### config.mk
export PLATFORM = asap7
export DESIGN_NAME = wide_add_seq
export DESIGN_NICKNAME = d
export VERILOG_FILES = /design/src/rtl/wide_add_seq_pkg.sv /design/src/rtl/wide_add_seq_adder_16.sv /design/src/rtl/wide_add_seq.sv
export SDC_FILE = /design/constraint.sdc
export NUM_CORES = 1
export LEC_CHECK = 0
export BUFFER_PORTS_ARGS = -buffer_cell BUFx2_ASAP7_75t_R
export CORE_MARGIN = 2
export CORE_UTILIZATION = 35
export CORNER = BC
export DETAILED_ROUTE_END_ITERATION = 6
export PLACE_DENSITY = 0.58
export SLEW_MARGIN = 20
export SYNTH_ARGS = -nofsm -noshare
export SYNTH_HDL_FRONTEND = slang
export SYNTH_SLANG_ARGS = --single-unit
### constraint.sdc
# times in ps, capacitances in fF
create_clock -name clk -period 710 [get_ports clk]
set_input_delay 142 -clock clk [delete_from_list [all_inputs] [get_ports clk]]
set_output_delay 142 -clock clk [all_outputs]
set_load 5 [all_outputs]
### src/rtl/wide_add_seq_pkg.sv
// Shared constants, state encoding and sizing helpers for the wide add/sub sequencer.
package wide_add_seq_pkg;

    localparam int unsigned SLICE_W = 16;

    typedef enum logic [1:0] {
        IDLE = 2'b00,
        RUN  = 2'b01,
        DONE = 2'b10
    } state_e;

    // Slice index width; never below one bit so the index register always exists.
    function automatic int unsigned idx_width(input int unsigned words);
        return (words <= 1) ? 1 : $clog2(words);
    endfunction

endpackage

### src/rtl/wide_add_seq_adder_16.sv
// 16-bit carry-lookahead adder slice: four 4-bit groups with group generate/propagate.
module adder_16 (
    input  logic [15:0] a,
    input  logic [15:0] b,
    input  logic        in_c,
    output logic        out_c,
    output logic [15:0] s
);

    logic [15:0] p;
    logic [15:0] g;
    logic [16:0] c;
    logic [3:0]  grp_p;
    logic [3:0]  grp_g;
    logic [4:0]  grp_c;

    always_comb begin
        p     = a ^ b;
        g     = a & b;
        grp_p = '0;
        grp_g = '0;
        grp_c = '0;
        c     = '0;

        // Group generate/propagate over each nibble.
        for (int k = 0; k < 4; k++) begin
            grp_p[k] = &p[4*k +: 4];
            grp_g[k] = g[4*k+3]
                     | (p[4*k+3] & g[4*k+2])
                     | (p[4*k+3] & p[4*k+2] & g[4*k+1])
                     | (p[4*k+3] & p[4*k+2] & p[4*k+1] & g[4*k]);
        end

        grp_c[0] = in_c;
        for (int k = 0; k < 4; k++) begin
            grp_c[k+1] = grp_g[k] | (grp_p[k] & grp_c[k]);
        end

        for (int k = 0; k < 4; k++) begin
            c[4*k] = grp_c[k];
            for (int j = 0; j < 3; j++) begin
                c[4*k+j+1] = g[4*k+j] | (p[4*k+j] & c[4*k+j]);
            end
        end
        c[16] = grp_c[4];

        s     = p ^ c[15:0];
        out_c = c[16];
    end

endmodule

### src/rtl/wide_add_seq.sv
// Multi-cycle WORDS*16-bit add/subtract sequencer time-sharing one adder_16 slice,
// least significant slice first, with valid/ready handshakes on both sides.
module wide_add_seq
    import wide_add_seq_pkg::*;
#(
    parameter int unsigned WORDS = 4
) (
    input  logic                       clk,
    input  logic                       rst,
    input  logic                       in_valid,
    output logic                       in_ready,
    input  logic [SLICE_W*WORDS-1:0]   a,
    input  logic [SLICE_W*WORDS-1:0]   b,
    input  logic                       sub,
    output logic                       out_valid,
    input  logic                       out_ready,
    output logic [SLICE_W*WORDS-1:0]   sum,
    output logic                       carry,
    output logic                       overflow,
    output logic                       zero
);

    localparam int unsigned W     = SLICE_W * WORDS;
    localparam int unsigned IDX_W = idx_width(WORDS);

    state_e             state_q;
    state_e             state_d;
    logic [IDX_W-1:0]   idx_q;
    logic               cin_q;
    logic [W-1:0]       opa_q;
    logic [W-1:0]       opb_q;

    logic [SLICE_W-1:0] slice_a_c;
    logic [SLICE_W-1:0] slice_b_c;
    logic [SLICE_W-1:0] slice_s_c;
    logic               slice_cout_c;
    logic               last_c;
    logic [W-1:0]       sum_nx_c;

    adder_16 u_adder (
        .a     (slice_a_c),
        .b     (slice_b_c),
        .in_c  (cin_q),
        .out_c (slice_cout_c),
        .s     (slice_s_c)
    );

    // Operand slice selection and the result as it will look after this edge.
    always_comb begin
        slice_a_c = opa_q[SLICE_W*idx_q +: SLICE_W];
        slice_b_c = opb_q[SLICE_W*idx_q +: SLICE_W];
        last_c    = (idx_q == IDX_W'(WORDS - 1));
        sum_nx_c  = sum;
        sum_nx_c[SLICE_W*idx_q +: SLICE_W] = slice_s_c;
    end

    // Next-state logic; the unused 2'b11 code behaves as IDLE.
    always_comb begin
        state_d = state_q;
        case (state_q)
            RUN:     if (last_c)    state_d = DONE;
            DONE:    if (out_ready) state_d = IDLE;
            default: if (in_valid)  state_d = RUN;
        endcase
    end

    always_ff @(posedge clk) begin
        if (rst) begin
            state_q <= IDLE;
        end else begin
            state_q <= state_d;
        end
    end

    // Handshake flags registered from the next state.
    always_ff @(posedge clk) begin
        if (rst) begin
            in_ready  <= 1'b1;
            out_valid <= 1'b0;
        end else begin
            in_ready  <= (state_d == IDLE);
            out_valid <= (state_d == DONE);
        end
    end

    // Datapath: operand latch, slice walk with carry chaining, flag capture on the last slice.
    always_ff @(posedge clk) begin
        if (rst) begin
            idx_q    <= '0;
            cin_q    <= 1'b0;
            opa_q    <= '0;
            opb_q    <= '0;
            sum      <= '0;
            carry    <= 1'b0;
            overflow <= 1'b0;
            zero     <= 1'b0;
        end else begin
            case (state_q)
                RUN: begin
                    sum   <= sum_nx_c;
                    cin_q <= slice_cout_c;
                    idx_q <= idx_q + IDX_W'(1);
                    if (last_c) begin
                        carry    <= slice_cout_c;
                        overflow <= (opa_q[W-1] ^ opb_q[W-1] ^ slice_s_c[SLICE_W-1]) ^ slice_cout_c;
                        zero     <= ~|sum_nx_c;
                    end
                end
                DONE: begin
                end
                default: begin
                    if (in_valid) begin
                        opa_q <= a;
                        opb_q <= sub ? ~b : b;
                        cin_q <= sub;
                        idx_q <= '0;
                    end
                end
            endcase
        end
    end

endmodule
* Word-level counts from Yosys, hierarchy flattened *
Index checks and enable logic that the tools add are counted.

word-level totals
  logic and storage cells = 116
  register bits after elaboration = 202
  output and inout bits = 69

cells by class
  mux-type cells = 10
  eq/ne operators = 4
  bitwise logic cells = 73
  shift-type cells = 4
  reduce and logical (&&, ||, !) cells = 12
  $add $sub $neg = 2

operators with widths
  cell                        count
  $shiftx A64 B7 Y16          2
  $bwmux W64                  1
  $mux W64                    1
  $not A64 Y64                1
  $reduce_or A64 Y1           1
  $shift A16 B34 Y64 const A  1
  $shiftx A16 B34 Y64         1
  $and A1 B1 Y1               36
  $neg A6 Y34                 1
  $xor A16 B16 Y16            2
  $or A1 B1 Y1                28
  $and A16 B16 Y16            1
  $reduce_and A4 Y1           4
  $mux W2                     4
  $pmux W2 S2                 2
  $eq A2 B2 Y1 const B        3
  $reduce_and A2 Y1           3
  $xor A1 B1 Y1               3
  $add A2 B1 Y2 const B       1
  $eq A2 B1 Y1 const B        1
  $logic_not A2 Y1            1
  $not A1 Y1                  2
  $pmux W1 S2                 1
  $reduce_bool A2 Y1          1
  other kinds (3)             3

* Depth between registers and ports, before layout *
Gate-level depths: netlist of the first run.

  depth after elaboration = 22
  mapped depth = 32

* By module *
A second synthesis of the first run with hierarchy kept.

second synthesis, totals
  cell total of the unflattened synthesis = 1252
  area total of the unflattened synthesis = 158.164 sq um

by module, submodules not included
  module        instances  cells each  seq. area each (sq um)  area each (sq um)
  wide_add_seq  1          1185        58.903                  150.087
  adder_16      1          67          0.000                   8.077

* Worst setup path after synthesis of the first run *
OpenSTA, ideal clock, no wires.

  path type = flip-flop to flip-flop
  start point = reg idx_q[0]
  end point = reg zero
  data arrival time = 695.7 ps
  required time = 694.8 ps
  period minus slack after synthesis = 710.9 ps
  cell stages (with the launch flop) = 33
  path slack = -0.9 ps
  setup time = 15.2 ps
  buffers on the path = 7
  cell sequence = DFFHQNx1 > BUFx6f > BUFx3 > BUFx3 > BUFx2 > BUFx2 > BUFx2 > NAND2x1 > OA211x2 > AO21x1 > FAx1 > INVx1 > AO221x1 > AO32x1 > OR4x1 > OA211x2 > AO221x1 > FAx1 > INVx1 > FAx1 > INVx1 > FAx1 > INVx1 > FAx1 > BUFx2 > AND5x1 > AO21x1 > AO21x1 > AND5x1 > AND5x1 > OA211x2 > AND5x1 > AO21x1

between the ends
  word-level cells in the longest chain between the ends = 22
  elaborated cells on any way between the ends = 70

ends and longest elaborated chain
  item                                                  line                                                                                   source
  start: declaration                                    wide_add_seq.sv:28                                                                     logic [IDX_W-1:0] idx_q;
  start signal: assignment                              wide_add_seq.sv:102                                                                    idx_q <= idx_q + IDX_W'(1);
  $shiftx A64 B7 Y16 (on tied branches)                 wide_add_seq.sv:50, wide_add_seq.sv:51
  $xor A16 B16 Y16 or $and A16 B16 Y16 (tied branches)  wide_add_seq_adder_16.sv:18, wide_add_seq_adder_16.sv:19
  $and A1 B1 Y1 (on tied branches)                      wide_add_seq_adder_16.sv:29, wide_add_seq_adder_16.sv:30, wide_add_seq_adder_16.sv:31
  $or A1 B1 Y1 (tied with other cells)                  wide_add_seq_adder_16.sv:29                                                            | (p[4*k+3] & g[4*k+2])
  $or A1 B1 Y1 or $and A1 B1 Y1 (tied branches)         wide_add_seq_adder_16.sv:30, wide_add_seq_adder_16.sv:31
  $or A1 B1 Y1                                          wide_add_seq_adder_16.sv:31                                                            | (p[4*k+3] & p[4*k+2] & p[4*k+1] & g[4*k]);
  $or A1 B1 Y1                                          wide_add_seq_adder_16.sv:36                                                            grp_c[k+1] = grp_g[k] | (grp_p[k] & grp_c[k]);
  $and A1 B1 Y1                                         wide_add_seq_adder_16.sv:36
  [6 not listed]                                        --
  $or A1 B1 Y1                                          wide_add_seq_adder_16.sv:42                                                            c[4*k+j+1] = g[4*k+j] | (p[4*k+j] & c[4*k+j]);
  $and A1 B1 Y1                                         wide_add_seq_adder_16.sv:42
  $or A1 B1 Y1                                          wide_add_seq_adder_16.sv:42
  $xor A16 B16 Y16                                      wide_add_seq_adder_16.sv:47                                                            s = p ^ c[15:0];
  $shiftx A16 B34 Y64                                   wide_add_seq.sv:54                                                                     sum_nx_c[SLICE_W*idx_q +: SLICE_W] = slice_s_c;
  $bwmux W64                                            wide_add_seq.sv:54
  $reduce_or A64 Y1                                     wide_add_seq.sv:106                                                                    zero <= ~|sum_nx_c;
  $logic_not A1 Y1                                      wide_add_seq.sv:106
  end signal: assignment                                wide_add_seq.sv:106
  end: declaration                                      wide_add_seq.sv:20                                                                     output logic zero

Several ways; a longest one is shown, not always the timed one.
A chain may end at the register's enable or synchronous reset.

* Worst setup path after layout of the first run *
Same ends and word-level chain as after synthesis.

==> results of run 1 <==
-- flip-flops by register name (all words and copies together), names as in the netlist --
signal,flops
sum,64
opb_q,64
cin_q,1
idx_q,2
zero,1
overflow,1
opa_q,64
state_q,2
out_valid,1
in_ready,1
carry,1
-- cell type report --
class	count	area, um^2
clock buffer	17	4.753
clock inverter	5	0.7873
fill	2299	269.9
inverter	163	7.173
multi-input combinational	782	85.18
sequential	202	58.93
tap	156	4.549
timing repair buffer	224	16.84
-- worst paths after layout --
check                   from         end  slack [ps]  depth (start not counted)
setup / recovery    idx_q[0]        zero          75                         24
hold / removal    state_q[0]  state_q[1]          48                          2
setup reg to reg    idx_q[0]        zero          75                         24
hold reg to reg   state_q[0]  state_q[1]          48                          2
-- worst register-to-register path: stages, from the launching register on --
cell and delay, ps:
DFFHQNx3 72, BUFx6f 40, OA211x2 39, AO21x1 26, AO22x1 25, AO32x1 25, OR4x1 25, OA211x2 30
AO221x1 26, FAx1 16, INVx1 12, FAx1 17, INVx1 13, FAx1 17, INVx1 13, FAx1 29
BUFx3 23, AND5x1 33, AO21x1 13, AO21x1 13, AND5x1 29, AND5x1 28, OA211x2 20, AND5x1 30
AO21x1 12
-- metal layers --
layer,global-route usage (%),share of wire (%),vias up
M7,0,0,-
M6,0,0,0
M5,2.373,5.0,0
M4,3.174,10,137
M3,15.05,45,692
M2,17.93,40,6520
M1,-,-,4534
-- Yosys cell counts, types with 6 or more instances --
library cell and instances:
OA211x2 241, DFFHQNx1 202, INVx1 162, AO21x1 152, NAND2x1 143, BUFx2 93
XOR2x2 68, NOR2x1 29, OR2x2 22, AND3x1 21, AND4x1 18, AND2x2 14
FAx1 13, AND5x1 10, OA21x2 9, BUFx3 8, AO211x2 6
-- cell families (layout without fill, tap and decap cells) --
group | after synthesis | after routing | share of synthesized area (%)
compound gates | 430 | 430 | 29.33
flops | 202 | 202 | 36.97
simple gates | 264 | 264 | 14.92
fa+ha+maj | 15 | 15 | 1.830
xor+xnor | 73 | 73 | 7.349
buf+inv | 268 | 409 | 9.600
-- power by group through the flow --
stage	registers (mW)	logic (mW)	clock network, mW
2_1_floorplan	0.497	0.267	0
3_3_place_gp	0.503	0.334	0
3_5_place_dp	0.503	0.335	0
4_1_cts	0.490	0.336	0.366
5_1_grt	0.490	0.350	0.378
6_report	0.489	0.337	0.363
==> metrics, run 1 <==
Leak 118.8 nW; share of layout cells above drive strength 1 44.72%; worst hold path class reg2reg; CTS H-tree depth 1; post-synth top area share 36.97%; Critical Path End Type flip-flop; CTS tree done; Sink Count 202; Post-DP Area 172.7 um^2; Routed WL 4415 um; Cell Chain, Critical Path BUFx6f, OA211x2, AO21x1, AO22x1, AO32x1, OR4x1, OA211x2, AO221x1, FAx1, INVx1, FAx1, INVx1, FAx1, INVx1, FAx1, BUFx3, AND5x1, AO21x1, AO21x1, AND5x1, AND5x1, OA211x2, AND5x1, AO21x1; final worst path period share 89.38%; Critical Path AT 690 ps; Starting Density 35.56%; CP Max Fanout 48; Pwr Density 6676 nW/um^2; Yosys cell types 35; total power 1.190 mW; Flop pwr share 41.1%; Max VDD drop 3.023 mV; Switching Fraction 30.15%; crit path buf inv count 5; hpwl dp 3323 um; number of max-cap violations 0; vias in the first global route 10660; most frequent cells in the layout OA211x2, BUFx2, DFFHQNx1, INVx1, AO21x1; Slew HR 20.41%; nets 1532; DRT M2 WL 1746 um; Vias per Instance 7.671; Worst-path clk slew 15 ps; global-route wire length before repair 6434 um; skew final 6.788 ps; CP delay by family, top compound AO/OA/AOI/OAI gates; FP Rows 78; DRC viols 0; Max Freq 1.576 GHz; TritonRoute pass-1 iters 4; Finished Layout Cells 1549; Placer Congestion 0.6043; mapped cell area 159.3 um^2; final hold violation count 0; pin count of the biggest net entering global routing 107; Syn Nets 1398; CP max stage delay 72 ps; Detail Route Antenna Nets 0; internal power component 0.8308 mW; RSZ-0062 raised after global routing no; area delta synth->final 11.86%; run status complete, no violations; post-cts resize count 0; Clock Path Buffers 3; CORE AREA 448.1 um^2; worst slew pin tran 254.7 ps; slowest CP cell DFFHQNx3; Logic pwr share 28.3%; critical path launch point type flip-flop; Final Cell Area 178.2 um^2; M4 wire len 445 um; dpl cells 1527; Layout Utilization 39.77%; # diodes 0; GRT Total Usage 7.879%; Top FF cell, synth DFFHQNx1; via count 11880; Clock Latency Late Sink 65 ps; slack of the critical path 75.38 ps; Synth area leaders DFFHQNx1, OA211x2, AO21x1; M3 WL 2002 um; die height 25.34 um; clock power share 30.5%; Critical Path RT 765 ps; Final Critical Period 634.6 ps; post-synth top area cell DFFHQNx1; setup repair bufs after CTS 0; DR WL/cell 2.850 um; pre-CTS setup slack 80.12 ps; Num CTS Buffers 13; die area 641.9 um^2; global route overflow 0; Yosys warning count 1; register area share after synthesis 36.97%; Avg Inst Size Synth 0.1272 um^2; Yosys reg bits 202; count of buffers from port buffering 201; setup tns final 0 ps; Die X-Extent 25.34 um; final setup fails 0; critical path type reg2reg; Slew Limit Fails 0; CTS root buffer BUFx8; switching power 0.3588 mW; Async SR Flop Fraction 0%; Syn Inst Count 1252; io pins 202; hold-fix buffers at CTS 0; Hold Worst Slack 48.02 ps; 1st-iter DRT viols 393; most common cell after layout, fill and taps aside OA211x2
(Power assumes the default switching activity.)
==> run 2, diff against run 1 <==
- ABC_CLOCK_PERIOD_IN_PS: unset -> 710
- CORE_MARGIN: 2 -> unset
==> metrics, run 2 (synthesis gave the netlist of run 1 again) <==
global-route wire length before repair 6188 um; die height 23.34 um; Routed WL 4232 um; Num CTS Buffers 13; Placer Congestion 0.5887; Die X-Extent 23.34 um; Vias per Instance 7.616; setup repair bufs after CTS 0; count of buffers from port buffering 201; TritonRoute pass-1 iters 5; Pwr Density 6472 nW/um^2; flop2flop setup slack 62 ps; via count 11780; DR WL/cell 2.736 um; final setup fails 0; die area 544.5 um^2; Max Freq 1.544 GHz; share of layout cells above drive strength 1 44.64%; CTS tree done; Critical Path AT 700 ps; slowest CP cell DFFHQNx3; # fillers 2229; worst setup path start idx_q[0]; # diodes 0; post-cts resize count 0; Worst-path clk slew 16 ps; hpwl dp 3157 um; top flop regs opa_q x64, opb_q x64, sum x64; CTS H-tree depth 1; run status complete, no violations; global route overflow 0; Slew HR 38.11%; reg2reg start idx_q[0]; CORE AREA 448.1 um^2; GRT Total Usage 9.145%; FF-to-FF path depth 25; hold-fix buffers at CTS 0; Critical Path End Type flip-flop; area delta synth->final 11.41%; Clock Latency Late Sink 62 ps; Critical Path RT 763 ps; io pins 202; Clock Path Buffers 3; most common cell after layout, fill and taps aside OA211x2; CTS root buffer BUFx8; number of max-cap violations 0; Final Critical Period 647.5 ps; RSZ-0062 raised after global routing no; DRC viols 0; total power 1.149 mW; critical path launch point type flip-flop; Slew Limit Fails 0; final worst path period share 91.20%; most frequent cells in the layout OA211x2, BUFx2, DFFHQNx1, INVx1, AO21x1; Starting Density 35.56%; nets 1532; Sink Count 202; vias in the first global route 10700; Detail Route Antenna Nets 0; pre-CTS setup slack 59.14 ps; FP Rows 78; slack of the critical path 62.45 ps; Max VDD drop 3.073 mV; CP max stage delay 80 ps; critical path type reg2reg; worst hold path class reg2reg; skew final 6.052 ps; setup tns final 0 ps; worst slew pin tran 198.1 ps; CP Max Fanout 32; Leak 118.1 nW; pin count of the biggest net entering global routing 116; 1st-iter DRT viols 466; worst r2r dst zero; final hold violation count 0; worst setup path end zero
-- run 2: worst max-delay path: cells and delay by family, from the launching register on --
kind / cells / cell delay [ps]
compound gates: 9 / 191
simple gates: 6 / 152
buf+inv: 6 / 130
flops: 1 / 80
fa+ha+maj: 4 / 79
-- run 2: worst min path at each step --
stage,depth (start not counted),to,from,slack [ps]
after floorplan,2,state_q[1],state_q[0],47
after global placement,2,state_q[1],state_q[0],48
after detailed placement,2,state_q[1],state_q[0],48
after CTS,2,state_q[1],state_q[0],48
after global routing,2,state_q[1],state_q[0],50
final,2,state_q[1],state_q[0],49
-- run 2: metal layers --
layer | GRT usage, % | wire (um)
M3 | 18.26 | 2011
M7 | 0 | 0
M4 | 2.330 | 346
M2 | 21.94 | 1715
M5 | 2.007 | 159
M6 | 0 | 0
-- run 2: where the power goes --
group / total (mW) / switching [mW] / internal [mW]
sequential: 0.490 / 0.0219 / 0.468
clock: 0.323 / 0.164 / 0.159
combinational: 0.336 / 0.170 / 0.166
total: 1.15 / 0.356 / 0.793
-- run 2: through the flow --
stage	instances	utilization [%]	hold WS [ps]	area [um^2]
global placement	1527	38.56	47.76	172.8
global route	1547	39.61	50.08	177.5
floorplan	1252	-	46.51	159.3
detailed placement	1527	38.56	48.44	172.8
finish	1547	39.61	48.57	177.5
CTS	1547	39.61	48.48	177.5
-- run 2: cell type report --
type / instances / area [um^2] / share of cell area, %
multi-input cells: 782 / 85.18 / 47.99
flip-flops and latches: 202 / 58.93 / 33.20
repair buffers: 224 / 16.96 / 9.553
inverters: 163 / 7.173 / 4.041
well taps: 156 / 4.549 / 2.563
clock buffers: 15 / 3.922 / 2.210
clock inverters: 5 / 0.7873 / 0.4436
==> run 3, diff against run 2 <==
--- a/config.mk
+++ b/config.mk
@@ -8,8 +8,10 @@
 export ABC_CLOCK_PERIOD_IN_PS = 710
 export BUFFER_PORTS_ARGS = -buffer_cell BUFx2_ASAP7_75t_R
-export CORE_UTILIZATION = 35
+export CELL_PAD_IN_SITES_DETAIL_PLACEMENT = 1
+export CELL_PAD_IN_SITES_GLOBAL_PLACEMENT = 1
+export CORE_UTILIZATION = 41
 export CORNER = BC
 export DETAILED_ROUTE_END_ITERATION = 6
-export PLACE_DENSITY = 0.58
+export PLACE_DENSITY = 0.8
 export SLEW_MARGIN = 20
 export SYNTH_ARGS = -nofsm -noshare
==> constraint.sdc (replaced) <==
# times in ps, capacitances in fF
create_clock -name clk -period 710 [get_ports clk]
set_input_delay 71 -clock clk [delete_from_list [all_inputs] [get_ports clk]]
set_output_delay 71 -clock clk [all_outputs]
set_load 5 [all_outputs]
==> metrics, run 3 (synthesis gave the netlist of run 1 again) <==
FF-to-FF path depth 25; FP Rows 72; GR Layer Usage M4 2.811%; die height 21.71 um; hold path endpoint idx_q[0]; die area 471.4 um^2; nets 1544; global-route wire length before repair 6276 um; 1st-iter DRT viols 324; GRT Total Usage 10.32%; share of layout cells above drive strength 1 45.62%; CTS tree done; DR WL/cell 2.658 um; critical path launch point type flip-flop; CP delay by family, top compound AO/OA/AOI/OAI gates; Routed WL 4146 um; run status complete, no violations; RSZ-0062 raised after global routing no; Critical Path RT 774 ps; # diodes 0; GR Util M3 21.51%; worst hold path class in2reg; Max VDD drop 2.006 mV; CTS root buffer BUFx4; slowest CP cell DFFHQNx3; hold-fix buffers at CTS 0; global route overflow 0; final worst path period share 92.22%; setup repair bufs after CTS 0; gr busiest metal M2; crit path buf inv count 5; Clock Path Buffers 3; final hold violation count 0; Detail Route Antenna Nets 0; Critical Path End Type flip-flop; Hold Startpoint rst; CP Max Fanout 40; Starting Density 41.69%; Sink Count 202; worst r2r dst zero; critical path type reg2reg; most frequent cells in the layout OA211x2, BUFx2, DFFHQNx1, INVx1, AO21x1; M2 Use GR 23.39%; worst slew pin tran 258.4 ps; Pwr Density 6610 nW/um^2; area delta synth->final 12.12%; Max Freq 1.527 GHz; pin count of the biggest net entering global routing 122; most common cell after layout, fill and taps aside OA211x2; Slew HR 19.25%; hpwl dp 3076 um; Worst-path clk slew 12 ps; TritonRoute pass-1 iters 5; Num CTS Buffers 24; CTS H-tree depth 1; Final Critical Period 654.7 ps; io pins 202; Clock Latency Late Sink 72 ps; skew final 5.532 ps; post-cts resize count 0; CP max stage delay 81 ps; final setup fails 0; reg2reg start idx_q[0]; Vias per Instance 7.689; number of max-cap violations 0; via count 12000; setup tns final 0 ps; count of buffers from port buffering 201; Critical Path AT 719 ps; Slew Limit Fails 0; flop2flop setup slack 55 ps; CORE AREA 382.1 um^2; Leak 118.8 nW; number of cells on the worst hold path 2; DRC viols 0; Die X-Extent 21.71 um; vias in the first global route 11320; # fillers 2515; total power 1.181 mW; Placer Congestion 0.5557; top flop regs opa_q x64, opb_q x64, sum x64
## run 3: area by class of cell
type / count / area [um^2] / share of cell area, %
Clock buffer: 43 / 5.847 / 3.273
Tap cell: 144 / 4.199 / 2.351
Inverter: 163 / 7.173 / 4.016
Clock inverter: 1 / 0.07290 / 0.04081
Sequential cell: 202 / 58.93 / 32.99
Multi-Input combinational cell: 782 / 85.18 / 47.69
Timing Repair Buffer: 225 / 17.22 / 9.640
## run 3: report_power, final
part	internal, mW	total (mW)	switching, mW
logic	0.168	0.337	0.169
registers	0.469	0.491	0.0217
clock network	0.198	0.353	0.155
total	0.835	1.18	0.346
## run 3: layer usage
metal / routed length (um) / vias up / share of wire, %
M7: 0 / - / 0
M6: 0 / 0 / 0
M5: 142 / 0 / 3.4
M4: 361 / 136 / 8.7
M3: 2047 / 687 / 49
M2: 1594 / 6603 / 38
M1: - / 4569 / -
## run 3: worst max path at each step
stage | depth (start not counted) | to | startpoint | slack, ps
floorplan | 32 | zero | idx_q[0] | 5
finish | 25 | zero | idx_q[0] | 55
CTS | 25 | zero | idx_q[0] | 62
global placement | 24 | zero | idx_q[0] | 65
detailed placement | 25 | zero | idx_q[0] | 57
global route | 25 | zero | idx_q[0] | 36
## run 3: metrics by stage
| stage | area (um^2) | std cells | util (%) | hold slack, ps | setup slack (ps) |
|---|---|---|---|---|---|
| 2_1_floorplan | 159.3 | 1252 | - | 46.51 | 5.179 |
| 3_3_place_gp | 172.4 | 1515 | 45.11 | 47.88 | 65.18 |
| 3_5_place_dp | 172.4 | 1515 | 45.11 | 48.19 | 57.34 |
| 4_1_cts | 178.3 | 1559 | 46.66 | 14.14 | 61.63 |
| 5_1_grt | 178.6 | 1560 | 46.75 | 13.74 | 35.95 |
| 6_report | 178.6 | 1560 | 46.75 | 18.49 | 55.25 |
